### config.mk
export PLATFORM = asap7
export DESIGN_NAME = booth_mult8
export DESIGN_NICKNAME = d
export VERILOG_FILES = /design/src/rtl/booth_mult8.sv
export SDC_FILE = /design/constraint.sdc
export NUM_CORES = 1
export LEC_CHECK = 0
export ABC_AREA = 1
export BUFFER_PORTS_ARGS = -buffer_cell BUFx3_ASAP7_75t_R
export CORE_MARGIN = 1.2
export CORE_UTILIZATION = 53
export CORNER = WC
export DETAILED_ROUTE_END_ITERATION = 16
export GPL_TIMING_DRIVEN = 0
export PLACE_DENSITY = 0.78
export SYNTH_ARGS = -nofsm -noshare
export SYNTH_HDL_FRONTEND = slang
export SYNTH_HIERARCHICAL = 1
export SYNTH_MINIMUM_KEEP_SIZE = 0
export SYNTH_SLANG_ARGS = --single-unit
### constraint.sdc
# times in ps, capacitances in fF
create_clock -name clk -period 760 [get_ports clk]
set_input_delay 0 -clock clk [delete_from_list [all_inputs] [get_ports clk]]
set_output_delay 0 -clock clk [all_outputs]
set_load 5 [all_outputs]
### src/rtl/booth_mult8.sv
// Sequential 8x8 signed radix-2 Booth multiplier, one Booth step per cycle through a single ripple adder.
// Define BOOTH_MULT8_ACC_EN to add the acc_en port (multiply-accumulate into p).

module booth_add8 (
  input  logic [7:0] a,
  input  logic [7:0] b,
  input  logic       ci,
  output logic [8:0] s
);
  // Both operands are sign-extended to 9 bits, so s is the exact signed sum.
  logic [8:0] ae;
  logic [8:0] be;
  logic       carry;

  always_comb begin
    ae    = {a[7], a};
    be    = {b[7], b};
    carry = ci;
    s     = '0;
    for (int i = 0; i < 9; i++) begin
      s[i]  = ae[i] ^ be[i] ^ carry;
      carry = (ae[i] & be[i]) | (carry & (ae[i] ^ be[i]));
    end
  end
endmodule

module booth_mult8 (
  input  logic        clk,
  input  logic        rst_n,
  input  logic        start,
  input  logic [7:0]  a,
  input  logic [7:0]  b,
`ifdef BOOTH_MULT8_ACC_EN
  input  logic        acc_en,
`endif
  output logic        busy,
  output logic        done,
  output logic [15:0] p
);
  // Handshake: start is accepted only in IDLE or DONE; busy is high for the
  // eight RUN cycles; done pulses for one cycle with p valid in the same cycle.
  typedef enum logic [1:0] {
    ST_IDLE = 2'd0,
    ST_RUN  = 2'd1,
    ST_DONE = 2'd2
  } state_e;

  state_e      state_q, state_d;
  logic [7:0]  m_q, m_d;
  logic [7:0]  acc_q, acc_d;
  logic [7:0]  q_q, q_d;
  logic        q1_q, q1_d;
  logic [2:0]  cnt_q, cnt_d;
  logic [15:0] p_q, p_d;
  logic        acc_en_q, acc_en_d;
  logic        acc_en_in;

  logic [7:0]  add_b;
  logic        add_ci;
  logic [8:0]  sum;
  logic [15:0] product;

`ifdef BOOTH_MULT8_ACC_EN
  assign acc_en_in = acc_en;
`else
  assign acc_en_in = 1'b0;
`endif

  booth_add8 u_add (
    .a  (acc_q),
    .b  (add_b),
    .ci (add_ci),
    .s  (sum)
  );

  // The final step's shifted result is the full product: {sum[8:1], sum[0], q[7:1]}.
  assign product = {sum, q_q[7:1]};

  always_comb begin
    add_b  = 8'h00;
    add_ci = 1'b0;
    case ({q_q[0], q1_q})
      2'b01:   add_b = m_q;
      2'b10: begin
        add_b  = ~m_q;
        add_ci = 1'b1;
      end
      default: add_b = 8'h00;
    endcase
  end

  always_comb begin
    state_d  = state_q;
    m_d      = m_q;
    acc_d    = acc_q;
    q_d      = q_q;
    q1_d     = q1_q;
    cnt_d    = cnt_q;
    p_d      = p_q;
    acc_en_d = acc_en_q;
    case (state_q)
      ST_IDLE, ST_DONE: begin
        state_d = ST_IDLE;
        if (start) begin
          state_d  = ST_RUN;
          m_d      = a;
          q_d      = b;
          acc_d    = 8'h00;
          q1_d     = 1'b0;
          cnt_d    = 3'd0;
          acc_en_d = acc_en_in;
        end
      end
      ST_RUN: begin
        acc_d = sum[8:1];
        q_d   = {sum[0], q_q[7:1]};
        q1_d  = q_q[0];
        cnt_d = cnt_q + 3'd1;
        if (cnt_q == 3'd7) begin
          state_d = ST_DONE;
          p_d     = acc_en_q ? (p_q + product) : product;
        end
      end
      default: state_d = ST_IDLE;
    endcase
  end

  always_ff @(posedge clk) begin
    if (!rst_n) begin
      state_q  <= ST_IDLE;
      m_q      <= '0;
      acc_q    <= '0;
      q_q      <= '0;
      q1_q     <= 1'b0;
      cnt_q    <= '0;
      p_q      <= '0;
      acc_en_q <= 1'b0;
    end else begin
      state_q  <= state_d;
      m_q      <= m_d;
      acc_q    <= acc_d;
      q_q      <= q_d;
      q1_q     <= q1_d;
      cnt_q    <= cnt_d;
      p_q      <= p_d;
      acc_en_q <= acc_en_d;
    end
  end

  assign busy = (state_q == ST_RUN);
  assign done = (state_q == ST_DONE);
  assign p    = p_q;
endmodule

==> metrics.log <==
INFO  metric final_ws_setup = -86.3 ps
INFO  metric failed_checks = setup timing
INFO  metric number_of_cells_after_detailed_placement = 389
INFO  metric tritoncts = done
INFO  metric post_layout_nonfiller_instances = 458
INFO  metric design.die.area = 117 um^2
INFO  metric power_density = 2610 nW/um^2
INFO  metric dr.pass1.iters = 2
INFO  metric cts_max_level = 2
INFO  metric grt_setup_unrepaired = yes
INFO  metric async_flop_share = 0%
INFO  metric cts_buffers = 5
INFO  metric i_o_buffers = 36
INFO  metric minimum_clock_period_after_layout = 846 ps
INFO  metric ys_seq_elements = 46
INFO  metric fmax = 1.18 GHz
INFO  metric first_global_vias = 2585
INFO  metric global_route_wire_length_before_repair = 1140 um
INFO  metric syn2layout_area_growth = 27.6%
INFO  metric drt_initial_violations = 87
INFO  metric wirelength_m2 = 254 um
INFO  metric status = finished, violations left
INFO  metric final.fill_count = 360
INFO  metric finalWeightedCongestion = 0.532
INFO  metric ys_top_cells_by_area = DFFHQNx1 (36%), AOI21x1 (14%), OAI21x1 (8.1%), NAND3x1 (6.8%), NAND2x1 (6.8%)
INFO  metric pin_count = 37
INFO  metric tightest_hold_check_type = input port to flop
INFO  metric post-layout-total-power = 0.125 mW
INFO  metric grt_start_max_net_pins = 14
INFO  metric synth.largest_area_cell = DFFHQNx1
INFO  metric grt.overflow.total = 0
INFO  metric yosys.cell_types.count = 22
INFO  metric synth-seq-area-share = 35.8%
INFO  metric worstSkewPairLatency = 83 ps
INFO  metric ant_nets = 0
INFO  metric p_leak = 585 nW
INFO  metric fin_crit_sh = 111%
INFO  metric cts_root_buf = BUFx2
INFO  metric num_vias = 2632
INFO  metric largest_buffer_count_on_any_clock_path = 2
INFO  metric avgSynthCellArea = 0.128 um^2
INFO  metric cts.reportedPaths.clkPinSlew = 64 ps
INFO  metric max_cap_viols = 0
INFO  metric layout.core_utilization = 71.0%
INFO  metric avgRoutedWirePerCell = 1.43 um
INFO  metric power.ir.vdd_worst = 0.000912 V
INFO  metric die_height = 10.8 um
INFO  metric row_count = 30
INFO  metric routed_via_density = 5.75
INFO  metric worst_setup_path_start_kind = flop
INFO  metric diodes = 0
INFO  metric grt_use_total = 7.68%
INFO  metric path_max_fanout = 2
INFO  metric post-dp-hpwl = 479 um
INFO  metric nNetsFinal = 424
INFO  metric syn-num-nets = 320
INFO  metric finalMaxSlewViolations = 0
INFO  metric postSynth.topFlopCell = DFFHQNx1
INFO  metric fp.dieW = 10.8 um
INFO  metric type_of_element_capturing_the_critical_path = flop
INFO  metric cts_num_sinks = 46
INFO  metric required = 821 ps
INFO  metric placedInstanceArea = 42.4 um^2
INFO  metric m4RoutedLength = 47 um
INFO  metric m3WireLength = 324 um
INFO  metric tightestPinTransition = 161 ps
INFO  metric postRouteWirelength = 654 um
INFO  metric syn_inst = 293
INFO  metric fin_worst_skew = 8.90 ps
INFO  metric worst_ep_arrival_time = 907 ps
INFO  metric worstSetupPathType = flop to flop
INFO  metric timing.final.setup_violations = 6
INFO  metric yosys.area.top_type_share = 35.8%
INFO  metric fin_area = 47.8 um^2
INFO  metric mappedNetlistArea = 37.5 um^2
INFO  metric initial_core_util = 55.6%
INFO  metric yosys_warnings = 33
INFO  metric core = 67.4 um^2
INFO  metric drive_gt1_share = 36.2%
INFO  metric finalHoldViolations = 0
INFO  metric drc_violations_left = 0
INFO  metric timing.max_slew.rel_slack = 49.6%
[cells in the final DEF, fill, tap and decap left out, types with 2 or more instances in the layout]
| cell | Yosys | layout |
|---|---|---|
| BUFx2 | 12 | 75 |
| INVx1 | 49 | 48 |
| DFFHQNx1 | 46 | 46 |
| AOI21x1 | 45 | 45 |
| BUFx3 | 1 | 39 |
| NAND2x1 | 29 | 29 |
| OAI21x1 | 26 | 26 |
| NAND3x1 | 16 | 16 |
| INVx3 | 16 | 16 |
| AO21x1 | 11 | 11 |
| AND3x1 | 10 | 10 |
| NOR2x1 | 9 | 8 |
| FAx1 | 8 | 8 |
| AOI22x1 | 6 | 6 |
| NOR2x2 | 2 | 3 |
| BUFx6f | 0 | 2 |
| BUFx4f | 1 | 2 |
[through the flow]
step	setup TNS [ps]	hold slack [ps]	worst slack (ps)
3_5_place_dp	-350	33.2	-99.1
5_1_grt	-521	7.86	-129
2_1_floorplan	-118	6.87	-60.5
6_report	-246	7.16	-86.3
3_3_place_gp	-331	32.1	-96.6
4_1_cts	-283	6.24	-94.2
[cell families after synthesis]
kind of cell | count (synthesis) | share of synthesized area (%)
adders and majority gates | 8 | 4.36
and+or+nand+nor | 69 | 19.9
buffers and inverters | 81 | 12.7
DFF | 46 | 35.8
AOI/OAI and AO/OA | 89 | 27.3
[sequential cells by signal, indices dropped and copies added, names as in the netlist]
name / count
p: 16
acc_q: 8
m_q: 8
q_q: 8
cnt_q: 3
state_q: 2
q1_q: 1
[synthesized netlist by cell type, types with 6 or more instances]
library cell   n
BUFx2         12
FAx1           8
NAND2x1       29
AND3x1        10
NOR2x1         9
AO21x1        11
NAND3x1       16
AOI22x1        6
DFFHQNx1      46
AOI21x1       45
INVx1         49
INVx3         16
OAI21x1       26
[power breakdown]
group / internal (mW) / leakage, nW / switching [mW]
sequential: 0.0593 / 121 / 0.00169
combinational: 0.0139 / 453 / 0.0189
clock: 0.0125 / 11.8 / 0.0178
[layout make-up]
| cell class | count | area (um^2) | area share [%] |
|---|---|---|---|
| tap | 60 | 1.75 | 3.66 |
| multi-input combinational | 166 | 19.4 | 40.5 |
| sequential | 46 | 13.4 | 28.0 |
| clock buffer | 8 | 0.758 | 1.59 |
| inverter | 66 | 3.43 | 7.16 |
| buffer | 15 | 1.43 | 2.99 |
| timing repair buffer | 97 | 7.68 | 16.1 |
[critical path, cell delays in order (launching register included)]
cell and delay [ps]:
DFFHQNx1 98, INVx2 22, BUFx6f 28, AND3x1 21, AO21x1 40, FAx1 51, INVx3 22, FAx1 50
INVx3 20, FAx1 45, INVx3 20, FAx1 46, INVx3 20, FAx1 46, INVx3 20, FAx1 46
FAx1 50, FAx1 111, INVx3 26, NAND3x1 20, AOI21x1 21
[repair_timing]
action	in CTS	in global routing
hold endpoints to repair	20	0
resized for setup	4	0
hold buffers	56	0
setup endpoints to repair	6	8
pin swaps	12	12
setup buffers	5	0
[metal layers]
layer  GRT usage, %  vias up  part of all wire, %
M7                0        -                    0
M4             2.34       23                  7.2
M3             15.2       90                   50
M2             17.1     1408                   39
M5             2.79        0                  4.4
M1                -     1111                    -
M6                0        0                    0
[worst paths after layout]
| kind | startpoint | end | slack, ps | cells after the start |
|---|---|---|---|---|
| worst max register to register | q_q[0]$_SDFFE_PN0P_ | p[14]$_SDFFE_PN0P_ | -86 | 20 |
| worst min-delay path | rst_n | p[13]$_SDFFE_PN0P_ | 7 | 4 |
| worst min register to register | m_q[4]$_SDFFE_PN0P_ | m_q[4]$_SDFFE_PN0P_ | 83 | 1 |
| worst max-delay path | q_q[0]$_SDFFE_PN0P_ | p[14]$_SDFFE_PN0P_ | -86 | 20 |
No activity file was read; power rests on OpenSTA's default activity.
